This design was run with a modified .lib file in place of the original IHP SG13G2 PDK's. Gate delays, capacitances and power were changed (see the excerpt below), so these are not the results of the original IHP SG13G2. The PDK's .lef, .gds and wire RC files are unchanged.

`config.mk`:
```
export PLATFORM = ihp-sg13g2
export DESIGN_NAME = sync_fifo_reader
export DESIGN_NICKNAME = d
export VERILOG_FILES = /design/src/rtl/fifo_pkg.sv /design/src/rtl/skid_buf2.sv /design/src/rtl/sync_fifo_reader.sv
export SDC_FILE = /design/constraint.sdc
export NUM_CORES = 1
export LEC_CHECK = 0
export ABC_AREA = 1
export BUFFER_PORTS_ARGS = -buffer_cell sg13g2_buf_4
export CORE_ASPECT_RATIO = 1.25
export CORE_MARGIN = 22
export CORE_UTILIZATION = 35
export CTS_CLUSTER_DIAMETER = 120
export CTS_CLUSTER_SIZE = 6
export DETAILED_ROUTE_END_ITERATION = 10
export LIB_FILES = /design/modified/sg13g2_stdcell_typ_1p20V_25C.lib
export PLACE_DENSITY_LB_ADDON = 0.1
export SETUP_SLACK_MARGIN = 0.3
export SLEW_MARGIN = 20
export SYNTH_ARGS = -nofsm -noshare
export SYNTH_HDL_FRONTEND = slang
export SYNTH_SLANG_ARGS = --single-unit
```
`constraint.sdc`:
```
create_clock -name clk -period 2 [get_ports clk]
set_input_delay 0.2 -clock clk [delete_from_list [all_inputs] [get_ports clk]]
set_output_delay 0.2 -clock clk [all_outputs]
set_load 0.05 [all_outputs]
```
`src/rtl/fifo_pkg.sv`:
```
// Shared definitions for the synchronous FIFO read-side controller.
package fifo_pkg;
  localparam int FRAME_CNT_W = 16;

  typedef enum logic [1:0] {
    IDLE  = 2'd0,
    RUN   = 2'd1,
    DRAIN = 2'd2
  } state_e;
endpackage

```
`src/rtl/skid_buf2.sv`:
```
// Two-entry in-order valid/ready buffer; head entry is always the output word.
module skid_buf2 #(
  parameter int W = 8
) (
  input  logic         clk,
  input  logic         rst,
  input  logic         push_i,
  input  logic [W-1:0] din_i,
  input  logic         pop_i,
  output logic         valid_o,
  output logic [W-1:0] dout_o,
  output logic [1:0]   count_o
);
  logic [W-1:0] head_q, head_d, tail_q, tail_d;
  logic [1:0]   cnt_q, cnt_d;
  logic         pop;

  assign pop = pop_i && (cnt_q != 2'd0);

  always_comb begin
    head_d = head_q;
    tail_d = tail_q;
    cnt_d  = cnt_q;
    case ({push_i, pop})
      2'b10: begin
        // Upstream slot accounting makes a push into a full buffer impossible.
        if (cnt_q != 2'd2) begin
          if (cnt_q == 2'd0) head_d = din_i;
          else               tail_d = din_i;
          cnt_d = cnt_q + 2'd1;
        end
      end
      2'b01: begin
        head_d = tail_q;
        cnt_d  = cnt_q - 2'd1;
      end
      2'b11: begin
        if (cnt_q == 2'd1) begin
          head_d = din_i;
        end else begin
          head_d = tail_q;
          tail_d = din_i;
        end
      end
      default: ;
    endcase
  end

  always_ff @(posedge clk or posedge rst) begin
    if (rst) begin
      head_q <= '0;
      tail_q <= '0;
      cnt_q  <= 2'd0;
    end else begin
      head_q <= head_d;
      tail_q <= tail_d;
      cnt_q  <= cnt_d;
    end
  end

  assign valid_o = (cnt_q != 2'd0);
  assign dout_o  = head_q;
  assign count_o = cnt_q;
endmodule

```
`src/rtl/sync_fifo_reader.sv`:
```
// Read-side controller: issues FIFO reads, hides the one-cycle read latency,
// and emits a framed valid/ready stream through a 2-entry buffer.
module sync_fifo_reader
  import fifo_pkg::*;
#(
  parameter int DATA_WIDTH = 8,
  parameter int FRAME_LEN  = 4
) (
  input  logic                   clk,
  input  logic                   rst,
  input  logic                   enable,
  input  logic                   fifo_empty,
  input  logic [DATA_WIDTH-1:0]  fifo_data,
  output logic                   fifo_r_en,
  output logic                   m_valid,
  input  logic                   m_ready,
  output logic [DATA_WIDTH-1:0]  m_data,
  output logic                   m_last,
  output logic                   busy,
  output logic [FRAME_CNT_W-1:0] frame_cnt
);
  localparam logic [15:0] WIDX_MAX = 16'(FRAME_LEN - 1);

  state_e                 state_q, state_d;
  logic                   inflight_q;
  logic [15:0]            widx_q, widx_d;
  logic [FRAME_CNT_W-1:0] fcnt_q, fcnt_d;
  logic [1:0]             buf_cnt;
  logic                   pop;
  logic [2:0]             occ;

  skid_buf2 #(.W(DATA_WIDTH)) u_buf (
    .clk     (clk),
    .rst     (rst),
    .push_i  (inflight_q),
    .din_i   (fifo_data),
    .pop_i   (pop),
    .valid_o (m_valid),
    .dout_o  (m_data),
    .count_o (buf_cnt)
  );

  assign pop = m_valid && m_ready;

  // Slots already promised: buffered plus in-flight, less the word leaving now.
  assign occ       = {1'b0, buf_cnt} + {2'b00, inflight_q} - {2'b00, pop};
  assign fifo_r_en = (state_q == RUN) && !fifo_empty && (occ < 3'd2);

  assign m_last    = m_valid && (widx_q == WIDX_MAX);
  assign busy      = (state_q != IDLE);
  assign frame_cnt = fcnt_q;

  always_comb begin
    widx_d = widx_q;
    fcnt_d = fcnt_q;
    if (pop) begin
      if (m_last) begin
        widx_d = 16'd0;
        fcnt_d = fcnt_q + 1'b1;
      end else begin
        widx_d = widx_q + 16'd1;
      end
    end
  end

  always_comb begin
    state_d = state_q;
    case (state_q)
      IDLE:    if (enable) state_d = RUN;
      RUN:     if (!enable) state_d = DRAIN;
      DRAIN: begin
        if (enable)                                 state_d = RUN;
        else if (!inflight_q && (buf_cnt == 2'd0))  state_d = IDLE;
      end
      default: state_d = IDLE;
    endcase
  end

  always_ff @(posedge clk or posedge rst) begin
    if (rst) begin
      state_q    <= IDLE;
      inflight_q <= 1'b0;
      widx_q     <= 16'd0;
      fcnt_q     <= '0;
    end else begin
      state_q    <= state_d;
      inflight_q <= fifo_r_en;
      widx_q     <= widx_d;
      fcnt_q     <= fcnt_d;
    end
  end
endmodule

```
`ihp-sg13g2_excerpts/config.mk`:
```
# From ihp-sg13g2/config.mk (excerpt)
# The design's config.mk overrides what is set with ?=.
export DONT_USE_CELLS += \
sg13g2_lgcp_1 \
sg13g2_sighold \
sg13g2_slgcp_1 \
sg13g2_dfrbp_2
export IO_PLACER_V ?= Metal2
export IO_PLACER_H ?= Metal3
export MIN_ROUTING_LAYER    ?= Metal2
export MAX_ROUTING_LAYER    ?= Metal5
```
`ihp-sg13g2_excerpts/tech.lef`:
```
# From ihp-sg13g2/lef/sg13g2_tech.lef (excerpt)
LAYER Metal2
  TYPE ROUTING ;
  DIRECTION VERTICAL ;
  PITCH 0.48 ;
  WIDTH 0.20 ;
END Metal2
LAYER Metal3
  TYPE ROUTING ;
  DIRECTION HORIZONTAL ;
  PITCH 0.42 ;
  WIDTH 0.20 ;
END Metal3
LAYER Metal4
  TYPE ROUTING ;
  DIRECTION VERTICAL ;
  PITCH 0.48 ;
  WIDTH 0.20 ;
END Metal4
LAYER Metal5
  TYPE ROUTING ;
  DIRECTION HORIZONTAL ;
  PITCH 0.42 ;
  WIDTH 0.20 ;
END Metal5
# From ihp-sg13g2/lef/sg13g2_stdcell.lef (excerpt)
SITE CoreSite
  CLASS CORE ;
  SIZE 0.48 BY 3.78 ;
END CoreSite
```
`ihp-sg13g2_excerpts/setRC.tcl`:
```
# From ihp-sg13g2/setRC.tcl (excerpt)
# kohm/um and pF/um, for estimates until the routed wires are extracted.
set_layer_rc -layer Metal2 -resistance 2.53519E-03 -capacitance 1.69121E-04
set_layer_rc -layer Metal3 -resistance 1.54329E-03 -capacitance 1.82832E-04
set_layer_rc -layer Metal4 -resistance 6.31424E-04 -capacitance 1.66454E-04
set_layer_rc -layer Metal5 -resistance 6.84051E-04 -capacitance 8.57431E-05
set_wire_rc -signal -resistance 2.07259E-03 -capacitance 1.73072E-04
set_wire_rc -clock -resistance 2.48603E-03 -capacitance 1.44812E-04
```
`ihp-sg13g2_excerpts/modified/cells.lib`:
```
/* modified .lib: these are not the original PDK's values */
/* An excerpt, not the whole library; the values are the modified ones that the flow read. It holds,
   for a selection of cell families, the type with the most total area after synthesis (run 1). It
   also covers part of the worst setup path after synthesis (run 1). Some of that path's arcs have
   their delay table, with only the index points near the path's slews and loads. Further tables are
   examples, with their first few index points only. Other cells, attributes and tables are omitted.
   */
/* /design/modified/sg13g2_stdcell_typ_1p20V_25C.lib (modified) */
library (sg13g2_stdcell_typ_1p20V_25C) {
  delay_model : table_lookup;
  capacitive_load_unit (1,pf);
  leakage_power_unit : "1pW";
  time_unit : "1ns";
  voltage_unit : "1V";
  nom_voltage : 1.2;
  power_lut_template (POWER_7x7ds1) {
    variable_1 : input_transition_time;
    variable_2 : total_output_net_capacitance;
  }
  lu_table_template (TIMING_DELAY_7x7ds1) {
    variable_1 : input_net_transition;
    variable_2 : total_output_net_capacitance;
  }
  power_lut_template (passive_POWER_7x1ds1) {
    variable_1 : input_transition_time;
  }
  cell (sg13g2_a21oi_1) {
    area : 9.072;
    cell_leakage_power : 143.096;
    pin (Y) {
      direction : "output";
      function : "!((A1*A2)+B1)";
      timing () {
        related_pin : "A1";
        timing_sense : negative_unate;
        timing_type : combinational;
        cell_rise (TIMING_DELAY_7x7ds1) {
          index_1 ("0.0186, 0.0966, 0.174");
          index_2 ("0.001, 0.0234");
          values ( \
            "0.0619215, 0.235888", \
            "0.0958951, 0.278734", \
            "0.114492, 0.314757" \
          );
        }
      }
    }
    pin (A1) {
      direction : "input";
      capacitance : 0.00244128;
    }
    pin (A2) {
      direction : "input";
      capacitance : 0.00247009;
    }
    pin (B1) {
      direction : "input";
      capacitance : 0.00233141;
    }
  }
  cell (sg13g2_and3_1) {
    area : 12.7008;
    cell_leakage_power : 92.3971;
    pin (X) {
      direction : "output";
      function : "(A*B*C)";
      timing () {
        related_pin : "A";
        timing_sense : positive_unate;
        timing_type : combinational;
        cell_rise (TIMING_DELAY_7x7ds1) {
          index_1 ("0.0186, 0.0966, 0.174");
          index_2 ("0.001, 0.0234, 0.039");
          values ( \
            "0.12676, 0.233366, 0.295354", \
            "0.171597, 0.278923, 0.341317", \
            "0.204237, 0.313728, 0.376153" \
          );
        }
      }
    }
    pin (A) {
      direction : "input";
      capacitance : 0.00278929;
    }
    pin (B) {
      direction : "input";
      capacitance : 0.00276585;
    }
    pin (C) {
      direction : "input";
      capacitance : 0.00277473;
    }
  }
  cell (sg13g2_buf_2) {
    area : 9.072;
    cell_leakage_power : 130.712;
    pin (X) {
      direction : "output";
      function : "A";
      timing () {
        related_pin : "A";
        timing_sense : positive_unate;
        timing_type : combinational;
        cell_rise (TIMING_DELAY_7x7ds1) {
          index_1 ("0.0186, 0.0966, 0.174");
          index_2 ("0.001, 0.0468");
          values ( \
            "0.0639179, 0.14387", \
            "0.1066, 0.187784", \
            "0.134216, 0.217089" \
          );
        }
      }
    }
    pin (A) {
      direction : "input";
      capacitance : 0.00269784;
    }
  }
  cell (sg13g2_dfrbpq_1) {
    area : 48.9888;
    cell_leakage_power : 638.145;
    pin (Q) {
      direction : "output";
      function : "IQ";
      timing () {
        related_pin : "CLK";
        timing_sense : non_unate;
        timing_type : rising_edge;
        cell_fall (TIMING_DELAY_7x7ds1) {
          index_1 ("0.0186, 0.0966");
          index_2 ("0.001, 0.0234");
          values ( \
            "0.189771, 0.257215", \
            "0.23603, 0.303629" \
          );
        }
      }
    }
    pin (CLK) {
      direction : "input";
      capacitance : 0.00218805;
      internal_power () {
        rise_power (passive_POWER_7x1ds1) {
          index_1 ("0.0186, 0.0966");
          values ( \
            "0.00806416, 0.00778216" \
          );
        }
      }
    }
    pin (D) {
      direction : "input";
      capacitance : 0.0011215;
    }
    pin (RESET_B) {
      direction : "input";
      capacitance : 0.00401846;
    }
    ff (IQ,IQN) {
      clear : "RESET_B'";
      clocked_on : "CLK";
      next_state : "D";
    }
  }
  cell (sg13g2_inv_1) {
    area : 5.4432;
    cell_leakage_power : 59.853;
    pin (Y) {
      direction : "output";
      function : "!(A)";
      timing () {
        related_pin : "A";
        timing_sense : negative_unate;
        timing_type : combinational;
        cell_rise (TIMING_DELAY_7x7ds1) {
          index_1 ("0.0186, 0.0966, 0.174");
          index_2 ("0.001, 0.0234, 0.039");
          values ( \
            "0.0252946, 0.104423, 0.157609", \
            "0.0489951, 0.156676, 0.211981", \
            "0.0608349, 0.198067, 0.259822" \
          );
        }
      }
      internal_power () {
        related_pin : "A";
        rise_power (POWER_7x7ds1) {
          index_1 ("0.0186, 0.0966, 0.174");
          index_2 ("0.001, 0.0234");
          values ( \
            "0.00179168, 0.00230399", \
            "0.00179115, 0.0020188", \
            "0.00200765, 0.00195308" \
          );
        }
      }
    }
    pin (A) {
      direction : "input";
      capacitance : 0.00249468;
    }
  }
  cell (sg13g2_mux2_1) {
    area : 18.144;
    cell_leakage_power : 270.973;
    pin (X) {
      direction : "output";
      function : "(!S*A0)+(S*A1)";
      timing () {
        related_pin : "A0";
        timing_sense : positive_unate;
        timing_type : combinational;
        cell_rise (TIMING_DELAY_7x7ds1) {
          index_1 ("0.0186, 0.0966, 0.174");
          index_2 ("0.001, 0.0234, 0.039");
          values ( \
            "0.152414, 0.288655, 0.374291", \
            "0.220927, 0.35781, 0.443632", \
            "0.26755, 0.406155, 0.492254" \
          );
        }
      }
    }
    pin (A0) {
      direction : "input";
      capacitance : 0.00269713;
    }
    pin (A1) {
      direction : "input";
      capacitance : 0.00279807;
    }
    pin (S) {
      direction : "input";
      capacitance : 0.0048988;
    }
  }
  cell (sg13g2_nand2_1) {
    area : 7.2576;
    cell_leakage_power : 55.247;
    pin (Y) {
      direction : "output";
      function : "!(A*B)";
      timing () {
        related_pin : "A";
        timing_sense : negative_unate;
        timing_type : combinational;
        cell_rise (TIMING_DELAY_7x7ds1) {
          index_1 ("0.0186, 0.0966, 0.174");
          index_2 ("0.001, 0.0234, 0.039");
          values ( \
            "0.0388478, 0.148531, 0.222464", \
            "0.0747366, 0.221467, 0.298038", \
            "0.0926466, 0.279257, 0.364972" \
          );
        }
      }
    }
    pin (A) {
      direction : "input";
      capacitance : 0.00337654;
    }
    pin (B) {
      direction : "input";
      capacitance : 0.0034844;
    }
  }
  cell (sg13g2_nor2_1) {
    area : 7.2576;
    cell_leakage_power : 55.5587;
    pin (Y) {
      direction : "output";
      function : "!(A+B)";
      timing () {
        related_pin : "A";
        timing_sense : negative_unate;
        timing_type : combinational;
        cell_rise (TIMING_DELAY_7x7ds1) {
          index_1 ("0.0186, 0.0966, 0.174");
          index_2 ("0.001, 0.0234, 0.039");
          values ( \
            "0.0734088, 0.302605, 0.459718", \
            "0.114819, 0.35707, 0.514712", \
            "0.137319, 0.404593, 0.564245" \
          );
        }
      }
      timing () {
        related_pin : "B";
        timing_sense : negative_unate;
        timing_type : combinational;
        cell_fall (TIMING_DELAY_7x7ds1) {
          index_1 ("0.0966, 0.174");
          index_2 ("0.001, 0.0234");
          values ( \
            "0.0755939, 0.209617", \
            "0.0954513, 0.269775" \
          );
        }
      }
      internal_power () {
        related_pin : "B";
        rise_power (POWER_7x7ds1) {
          index_1 ("0.0186, 0.0966, 0.174");
          index_2 ("0.001, 0.0234");
          values ( \
            "0.00178203, 0.00211535", \
            "0.00171549, 0.00191327", \
            "0.00183842, 0.00189563" \
          );
        }
      }
    }
    pin (A) {
      direction : "input";
      capacitance : 0.00319271;
    }
    pin (B) {
      direction : "input";
      capacitance : 0.00306501;
    }
  }
  cell (sg13g2_nor4_1) {
    area : 10.8864;
    pin (Y) {
      direction : "output";
      function : "!(A+B+C+D)";
      timing () {
        related_pin : "B";
        timing_sense : negative_unate;
        timing_type : combinational;
        cell_rise (TIMING_DELAY_7x7ds1) {
          index_1 ("0.0186, 0.0966");
          index_2 ("0.039, 0.0648, 0.108");
          values ( \
            "0.981851, 1.5118, 2.39865", \
            "1.02891, 1.55967, 2.44757" \
          );
        }
      }
    }
    pin (A) {
      direction : "input";
      capacitance : 0.00313609;
    }
    pin (B) {
      direction : "input";
      capacitance : 0.00315315;
    }
    pin (C) {
      direction : "input";
      capacitance : 0.00312095;
    }
    pin (D) {
      direction : "input";
      capacitance : 0.00297422;
    }
  }
  cell (sg13g2_o21ai_1) {
    area : 9.072;
    cell_leakage_power : 146.902;
    pin (Y) {
      direction : "output";
      function : "!((A1+A2)*B1)";
      timing () {
        related_pin : "A1";
        timing_sense : negative_unate;
        timing_type : combinational;
        cell_rise (TIMING_DELAY_7x7ds1) {
          index_1 ("0.0186, 0.0966, 0.174");
          index_2 ("0.001, 0.0234, 0.039");
          values ( \
            "0.0915729, 0.306369, 0.453448", \
            "0.130627, 0.350764, 0.498231", \
            "0.156021, 0.388758, 0.536765" \
          );
        }
      }
    }
    pin (A1) {
      direction : "input";
      capacitance : 0.00310183;
    }
    pin (A2) {
      direction : "input";
      capacitance : 0.00307335;
    }
    pin (B1) {
      direction : "input";
      capacitance : 0.00295286;
    }
  }
  cell (sg13g2_xnor2_1) {
    area : 14.5152;
    cell_leakage_power : 136.337;
    pin (Y) {
      direction : "output";
      function : "!(A^B)";
      timing () {
        related_pin : "A";
        timing_sense : non_unate;
        timing_type : combinational;
        cell_rise (TIMING_DELAY_7x7ds1) {
          index_1 ("0.0186, 0.0966, 0.174");
          index_2 ("0.001, 0.0234, 0.039");
          values ( \
            "0.10716, 0.367238, 0.544404", \
            "0.161417, 0.430609, 0.608492", \
            "0.195123, 0.485343, 0.664763" \
          );
        }
      }
    }
    pin (A) {
      direction : "input";
      capacitance : 0.00511583;
    }
    pin (B) {
      direction : "input";
      capacitance : 0.00463036;
    }
  }
}
```
Results with the modified .lib:
Yosys cells after proc, flatten, opt, wreduce, memory -nomap -nowiden. Cells that the tools add are included.

Register bits after elaboration: 53. Input bits: 13. Word-level logic and storage cells: 65.

Add/subtract/negate cells: 6. Magnitude comparators: 1. Eq/ne operators: 15. Muxes and demuxes: 16. Reductions and logical operators: 20.

Operator list (count): $mux W8 (6); $add A16 B1 Y16 const B (2); $pmux W8 S3 (1); $eq A16 B2 Y1 const B (1); $mux W16 (1); $pmux W8 S2 (1); $mux W2 (5); $ne A2 B2 Y1 const B (5); $reduce_bool A2 Y1 (4); $eq A2 B1 Y1 const B (3); $eq A2 B2 Y1 const B (3); $logic_and A1 B1 Y1 (6); $pmux W2 S3 (1); $reduce_and A3 Y1 (2); $logic_not A2 Y1 (2); $ne A2 B1 Y1 const B (2); $pmux W2 S2 (1); $reduce_and A2 Y1 (2); $reduce_and A4 Y1 (1); $add A2 B1 Y3 (1); $lt A3 B2 Y1 const B (1); $ne A3 B3 Y1 const B (1); $reduce_bool A3 Y1 (1); $sub A3 B1 Y3 (1); 3 further kinds (4).

Logic depth before layout (Yosys ltp). Gate-level depths: netlist (run 1).

Depth in word-level cells: 6. Mapped depth: 12. Gate-level depth less buffers: 11.

Cells and area by module. Synthesis (run 1) repeated with hierarchy kept, for this count alone.

Cell total of the unflattened synthesis: 293. Area total of the unflattened synthesis: 4762.8 sq um.

By module, submodules not included: sync_fifo_reader (instances 1, cells an instance 191, area each 3113.5 sq um, seq. area each 1714.6 sq um); skid_buf2 (instances 1, cells an instance 102, area each 1649.3 sq um, seq. area each 881.8 sq um).

Worst setup path after synthesis (run 1). OpenSTA, ideal clock, no wires.

Kind: flip-flop to flip-flop. Start point: register u_buf.cnt_q[0] (netlist: u_buf.count_o[0]). End point: register inflight_q. Setup time: 0.525 ns. Arrival: 1.757 ns. Setup slack: -0.282 ns. Cell stages (with the launch flop): 4. Path through: dfrbpq_1 -> nor2_1 -> nor2_1 -> nor4_1.

Cells in the longest elaborated chain, start to end: 5. Elaborated cells between the ends (all ways): 6. Those cells by class: add/sub (2); order compare (1); reduce/logical (3).

Ends and longest elaborated chain: start, declared (RTL line skid_buf2.sv:15) `logic [1:0] cnt_q, cnt_d;`; start signal, assigned (RTL line skid_buf2.sv:57) `cnt_q <= cnt_d;`; parallel branches: the longest is 2 deep, another holds $add A2 B1 Y3; $sub A3 B1 Y3 (*) (RTL line sync_fifo_reader.sv:46) `assign occ = {1'b0, buf_cnt} + {2'b00, inflight_q} - {2'b00, pop};`; $lt A3 B2 Y1 (*) (RTL line sync_fifo_reader.sv:47) `assign fifo_r_en = (state_q == RUN) && !fifo_empty && (occ < 3'd2);`; $logic_and A1 B1 Y1 (*) (RTL line sync_fifo_reader.sv:47); via fifo_r_en (RTL line sync_fifo_reader.sv:14) `output logic fifo_r_en,`; end signal, assigned (RTL line sync_fifo_reader.sv:87) `inflight_q <= fifo_r_en;`; end, declared (RTL line sync_fifo_reader.sv:25) `logic inflight_q;`.

Mark *: on every way through the listed nets, which the timed path passes. A chain may end at the register's enable or synchronous reset.

Final worst setup path (run 1).
Start point: register u_buf.cnt_q[1] (netlist: u_buf.count_o[1]). End point: register fcnt_q[4] (netlist: frame_cnt[4]).

Cells in the longest elaborated chain, start to end: 3. Elaborated cells between the ends (all ways): 4. Those cells by class: reduce/logical (4).

Ends and longest elaborated chain: $reduce_bool A2 Y1 (*) (RTL line skid_buf2.sv:61) `assign valid_o = (cnt_q != 2'd0);`; $logic_and A1 B1 Y1, on equally long branches (RTL line sync_fifo_reader.sv:49, sync_fifo_reader.sv:43); $reduce_and A2 Y1 (no source line) (*); end signal, assigned (RTL line sync_fifo_reader.sv:89) `fcnt_q <= fcnt_d;`; end, declared (RTL line sync_fifo_reader.sv:27) `logic [FRAME_CNT_W-1:0] fcnt_q, fcnt_d;`.

Mark *: on every way between the ends. The rest lies on a longest branch, timed or not.

The excerpt's cells in the synthesized netlist (run 1).
Cells by type: dfrbpq_1 (count 53, total area 2596.4 sq um); inv_1 (count 39, total area 212.3 sq um); nor2_1 (count 29, total area 210.5 sq um); nand2_1 (count 26, total area 188.7 sq um); xnor2_1 (count 13, total area 188.7 sq um); a21oi_1 (count 20, total area 181.4 sq um); mux2_1 (count 8, total area 145.2 sq um); nor4_1 (count 7, total area 76.2 sq um); and3_1 (count 3, total area 38.1 sq um); o21ai_1 (count 3, total area 27.2 sq um); buf_2 (count 1, total area 9.1 sq um); types not in the excerpt (15) (count 62, total area 671.0 sq um); total (count 264, total area 4544.7 sq um).

Worst setup path after synthesis (run 1), arc by arc. OpenSTA, ideal clock, no wires.

Kind: flip-flop to flip-flop. Launch clock arrival: 0.0000 ns.

Arc by arc: dfrbpq_1 (arc CLK->Q, edge in and out rise->fall, slew at the input 0.0000 ns, fanout 4, load capacitance 0.0211 pF, arc delay 0.2393 ns, arrival at the output 0.2393 ns); nor2_1 (arc A->Y, edge in and out fall->rise, slew at the input 0.0888 ns, fanout 2, load capacitance 0.0057 pF, arc delay 0.1611 ns, arrival at the output 0.4004 ns); nor2_1 (arc B->Y, edge in and out rise->fall, slew at the input 0.1254 ns, fanout 1, load capacitance 0.0032 pF, arc delay 0.0974 ns, arrival at the output 0.4978 ns); nor4_1 (arc B->Y, edge in and out fall->rise, slew at the input 0.0652 ns, fanout 2, load capacitance 0.0511 pF, arc delay 1.2590 ns, arrival at the output 1.7568 ns).

Arrival: 1.7568 ns. Data required time: 1.4752 ns. Setup slack: -0.2816 ns.

Results with the modified .lib:
==> metrics.txt, run 1 <==
status complete, no violations; final setup vio count 0; Tcrit/Tclk final between 90 and 100%; Post-Route Skew 8.51 ps; Chip Width 146 um; CTS tree built; post-synthesis mux area share 3.19%; via/cell ratio 5.12; min cycle time layout a little under 2000 ps; dpl cell area about 5600 um2; Num Clock Sinks 53; Synth cell types 26; unrepaired setup endpoints after global routing yes; pins over their fanout limit 0; overall routing resource usage 5.01%; Worst Reg2Reg Path Length in Cells 15; simple-gate share of the synthesized area 20.2%; syn_nets 277; vias approximately 2100; Most used DFF post-synth dfrbpq_1; core area 12700 um2; area of the mapped netlist 4550 um2; most frequent CP cell buf_8; synthesized area per cell 17.2 um2; fraction of layout cells with a size suffix above 1 34.3%; Hold EP state_q[0]; Max-Cap Viols 0; well tap count 0; register bit total from synthesis between 50 and 60; Hold Crit Class in -> reg; remaining routing DRC violations 0; pin count of the biggest net entering global routing 9; FP Rows 33; initial antenna violation count 0; cell count after synthesis 264; area of the die 25000 um2; Logic pwr share 32.9%; die height 171 um; CP arrival 2040 ps; count leader, synth dfrbpq_1; Worst path max stage delay ~250 ps; CP Capture Type flop; Iteration-0 DRC Markers 72; clock insertion delay at the later pin of the skew report 270 ps; total power density per cell area 420 nW/um2; largest family of logic cells by synthesized area simple AND/OR/NAND/NOR gates; share of the synthesized area in the top cell type a little under three fifths; CP Cell Sequence inv_4 -> nand2_2 -> inv_2 -> nor3_2 -> nand2b_1 -> nor2_1 -> nand3_1 -> buf_4 -> buf_8 -> inv_8 -> buf_1 -> buf_8 -> buf_8 -> a21oi_2 -> nor2b_1; Synth area leaders dfrbpq_1 57%, inv_1 4.7%, nor2_1 4.6%; total net switching power 0.834 mW; sequential area share after synthesis a little under three fifths; P_int around 1.9 mW; Data required, critical path 2100 ps; fin area between 6000 and 7000 um2; R2R Path Start u_buf.count_o[1]; Critical R2R Capture frame_cnt[4]; Layout Nets 425; Synth top cells by count 53 x dfrbpq_1, 39 x inv_1, 29 x nor2_1; Inserted Clock Buffers 9; compound-cell area share of the yosys netlist 7.06%; maximum root-to-sink buffer count 2; switching share of power slightly above 30%; WL final slightly below 9000 um; Setup CP Type reg -> reg; Synth warnings 1; XOR/XNOR Fraction of Synth Area 6.71%; Clock power frac 15.5%; Synth area leader dfrbpq_1; first-pass GRT wire length 14200 um; hold path cells 3; detail-routed net length per standard cell 21.4 um; Ant. Diodes 0; H-tree levels 3; Worst-Margin Slew 346 ps; total grt overflow 0; Rel. slew slack 86.2%; Final Hold Fails 0; crit-path max FO 6; PortBufs 40; post-DP HPWL 6540 um; Total Neg Setup Slack 0 ps; final total power 2.71 mW; Pins Over Slew Limit 0; Min-Delay Startpoint enable; GP Congestion 0.500; first drt pass iteration count 4; vias in the first global route approximately 2300; peak supply drop just under 0.004 V; clk root buf buf_4; Worst R2R Setup Slack 60 ps; sequential share of power 51.6%; area grow syn2layout 42.2%; Max Clk Rate between 0.5 and 0.6 GHz; Routed Antenna Nets 0; CTS clk-pin slew, worst paths 60 ps; Top Ports 41; Critical Path Source Type flop; static leakage power 299 nW; initial core utilization 35.8%; CP max-delay cell dfrbpq_2
==> final cells by class <==
cell class | instances | area, um2
clock buffers | 16 | 181
fillers | 770 | 6230
inverters | 42 | 292
multi-input cells | 167 | 1900
flip-flops and latches | 53 | 2630
repair buffers | 139 | 1470
==> cell usage in the layout, fill, tap and decap left out, drive strengths merged, types with 9 or more instances in the layout <==
cell and n:
nand2 27, buf 155, xnor2 13, dfrbpq 53
inv 42, a22oi 9, nor2 30, nand3 13
a21oi 21
==> per-stage QoR <==
stage / setup slack [ps] / cells / hold slack [ps] / utilization [%]
after floorplan: -99.2 / 264 / 299 / -
after global routing: -142 / 417 / 93.5 / 50.9
after global placement: -28.9 / 357 / 364 / 44.0
after detailed placement: -47.4 / 357 / 365 / 44.0
final: 61.0 / 417 / 109 / 50.9
after CTS: 58.4 / 398 / 94.2 / 48.1
==> logic make-up (layout without fill, tap and decap cells) <==
kind of cell,count (synthesis),count (layout)
xor gates and xnor gates,21,21
DFF,53,53
AOI/OAI and AO/OA,33,33
and+or+nand+nor,105,105
buffers and inverters,44,197
muxes,8,8
==> flip-flops by register name, indices dropped and copies added (netlist names) <==
signal         flops
frame_cnt         16
u_buf.tail_q       8
state_q            2
inflight_q         1
u_buf.dout_o       8
widx_q            16
u_buf.count_o      2
==> routing by layer <==
metal	GRT usage, %	vias up	wire length [um]
Metal2	13.5	918	5330
Metal5	0	-	0
Metal1	-	1213	-
Metal4	0	0	28
Metal3	7.36	2	3550
==> how the worst max path moves through the flow <==
stage                                 from            end  slack [ps]  cells past startpoint
after floorplan               frame_cnt[0]  frame_cnt[15]        -100                      8
after global placement           widx_q[2]     widx_q[15]         -30                      7
after detailed placement           m_ready     widx_q[15]         -50                      9
after CTS                 u_buf.count_o[0]     widx_q[15]          60                     10
after global routing          frame_cnt[1]  frame_cnt[15]        -140                      9
final                     u_buf.count_o[1]   frame_cnt[4]          60                     15
==> power groups by stage <==
stage	Combinational (mW)	Sequential (mW)	Clock, mW
global placement	0.766	1.40	0
finish	0.893	1.40	0.420
CTS	0.830	1.40	0.440
detailed placement	0.763	1.41	0
global route	0.972	1.42	0.476
floorplan	0.353	1.52	0
==> worst max-delay path: cells and delay by family, from the launching register on <==
kind                   cells  cell delay (ps)
AOI/OAI and AO/OA          1               60
DFF                        1              250
buffers and inverters      8              630
and+or+nand+nor            6              810
==> timing repair <==
action                                  4_1_cts  5_1_grt
setup buffers                                25       19
pin swaps                                    22       25
endpoints found under the setup margin       29       41
hold buffers                                  0        0
gates resized for setup                      31       41
Power figures use the tool's default switching activity.
==> run 2: changes to the inputs <==
PLACE_DENSITY_LB_ADDON = not set   (was 0.1)
Results with the modified .lib:
==> run 2 against run 1 <==
Net effect:
- sequential power hardly changed
- non-clock buffer count is 13 lower
- cell count is 3.1% lower
- worst setup slack worse by 27 ps
- routed wire length is 1.3% lower
- clock skew is 3.5 ps higher
- clock power is 1% lower
- first-iteration DRC count is 13% higher
- critical endpoint is now widx_q[15]
==> metrics.txt, run 2 (same netlist as run 1, synthesis figures left out) <==
vias 2185 (was 2133); initial antenna violation count 0 (unchanged); Ant. Diodes 0 (unchanged); Inserted Clock Buffers 9 (unchanged); Critical R2R Capture widx_q[15] (was frame_cnt[4]); post-DP HPWL 6460 um (was 6540 um); CTS tree built (unchanged); fraction of layout cells with a size suffix above 1 32.7% (was 34.3%); Total Neg Setup Slack 0 ps (unchanged); area of the die 25000 um2 (unchanged); status complete, no violations (unchanged); DR WL Metal4 274 um (was 28 um); vias in the first global route 2228 (was 2320); GP Congestion 0.503 (was 0.500); via/cell ratio 5.41 (was 5.12); pins over their fanout limit 0 (unchanged); peak supply drop 0.00553 V (was 0.00397 V); die height 171 um (unchanged); remaining routing DRC violations 0 (unchanged); clk root buf buf_4 (unchanged); Hold Crit Class in -> reg (unchanged); Final Hold Fails 0 (unchanged); WL final 8790 um (was 8910 um); Metal3 WL 3530 um (was 3550 um); hold slack 103 ps (was 109 ps); Worst Reg2Reg Path Length in Cells 11 (was 15); initial core utilization 35.8% (unchanged); pin count of the biggest net entering global routing 9 (unchanged); commonest non-fill, non-tap cells in the layout 77 x buf_1, 50 x buf_4, 37 x dfrbpq_1 (was 84 x buf_1, 49 x buf_4, 37 x dfrbpq_1); Max Clk Rate 0.509 GHz (was 0.516 GHz); unrepaired setup endpoints after global routing yes (unchanged); fin area 6210 um2 (was 6460 um2); Top Ports 41 (unchanged); clock insertion delay at the later pin of the skew report 280 ps (was 270 ps); final core occ 49.0% (was 50.9%); final setup vio count 0 (unchanged); Min-Delay Startpoint enable (unchanged); Setup CP Type reg -> reg (unchanged); Layout Nets 412 (was 425); overall routing resource usage 4.91% (was 5.01%); R2R Path Start u_buf.count_o[0] (was u_buf.count_o[1]); PortBufs 40 (unchanged); H-tree levels 3 (unchanged); setup ws final 34.0 ps (was 61.0 ps); CP Capture Type flop (unchanged); dpl cell area 5570 um2 (was 5580 um2); Tcrit/Tclk final 98.3% (was 96.9%); Hold EP state_q[0] (unchanged); well tap count 0 (unchanged); maximum root-to-sink buffer count 2 (unchanged); Critical Path Source Type flop (unchanged); Max-Cap Viols 0 (unchanged); Filler cells 756 (was 770); first-pass GRT wire length 13900 um (was 14200 um); dpl ws -17.2 ps (was -47.4 ps); total grt overflow 0 (unchanged); static leakage power 309 nW (was 299 nW); min cycle time layout 1970 ps (was 1940 ps); Worst R2R Setup Slack 30 ps (was 60 ps); crit-path max FO 4 (was 6); FP Rows 33 (unchanged); Rel. slew slack 88.7% (was 86.2%); CTS Hold Bufs 0 (unchanged); hold path cells 3 (unchanged); Post-Route Skew 12.0 ps (was 8.51 ps); core area 12700 um2 (unchanged); detail-routed net length per standard cell 21.8 um (was 21.4 um); wl on Metal2 4980 um (was 5330 um); Num Clock Sinks 53 (unchanged); total power density per cell area 431 nW/um2 (was 420 nW/um2); Iteration-0 DRC Markers 81 (was 72); Routed Antenna Nets 0 (unchanged); area grow syn2layout 36.7% (was 42.2%); Pins Over Slew Limit 0 (unchanged); Worst-Margin Slew 284 ps (was 346 ps); Chip Width 146 um (unchanged); commonest non-fill, non-tap cell in the layout buf_1 (unchanged); CTS clk-pin slew, worst paths 50 ps (was 60 ps); Data required, critical path 2110 ps (was 2100 ps); first drt pass iteration count 4 (unchanged); CP arrival 2080 ps (was 2040 ps)
[run 2: cell count changes in the layout (fill, tap and decap cells not counted), sizes merged]
cell / before / now
buf: 155 / 142
[run 2: worst max-delay path: stages (launching register included)]
cell and delay [ps]:
dfrbpq_2 260, inv_4 50, a21oi_2 110, buf_2 130, inv_4 30, nor2_2 100, nand3_1 240, nor3_2 210
nand4_1 220, buf_2 160, o21ai_1 160, nand2_1 120
[run 2: repair_timing]
action,in CTS,in global routing
setup endpoints to repair,29,38
setup buffers,20,12
gates resized for setup,27,25
pin swaps,26,23
[run 2: worst max-delay path by stage]
stage	endpoint	startpoint	depth (start not counted)	slack, ps
floorplan	frame_cnt[15]	frame_cnt[0]	8	-100
global placement	widx_q[15]	widx_q[0]	9	-10
CTS	frame_cnt[9]	u_buf.count_o[1]	11	50
global route	frame_cnt[9]	u_buf.count_o[1]	12	-130
finish	widx_q[15]	u_buf.count_o[0]	11	30
detailed placement	widx_q[15]	m_ready	10	-20
[run 2: power by group]
group / switching, mW / internal [mW]
clock: 0.212 / 0.202
sequential: 0.114 / 1.29
combinational: 0.489 / 0.373
total: 0.814 / 1.87
[run 2: per-layer routing]
metal   share of wire [%]  track usage [%]  vias to the layer above
Metal5                  0                0                        -
Metal3                 40             7.08                       40
Metal4                3.1                0                        0
Metal2                 57             13.4                      956
Metal1                  -                -                     1189
[run 2: area by class of cell]
class | instances | area (um2) | share of cell area, %
Inverter | 42 | 278 | 4.47
Sequential cell | 53 | 2630 | 42.2
Multi-Input combinational cell | 167 | 1830 | 29.5
Clock buffer | 16 | 181 | 2.92
Timing Repair Buffer | 126 | 1300 | 20.9
[run 2: through the flow]
stage	total power, mW	instances
finish	2.68	404
global route	2.84	404
CTS	2.65	392
detailed placement	2.17	356
global placement	2.15	356
floorplan	1.88	264
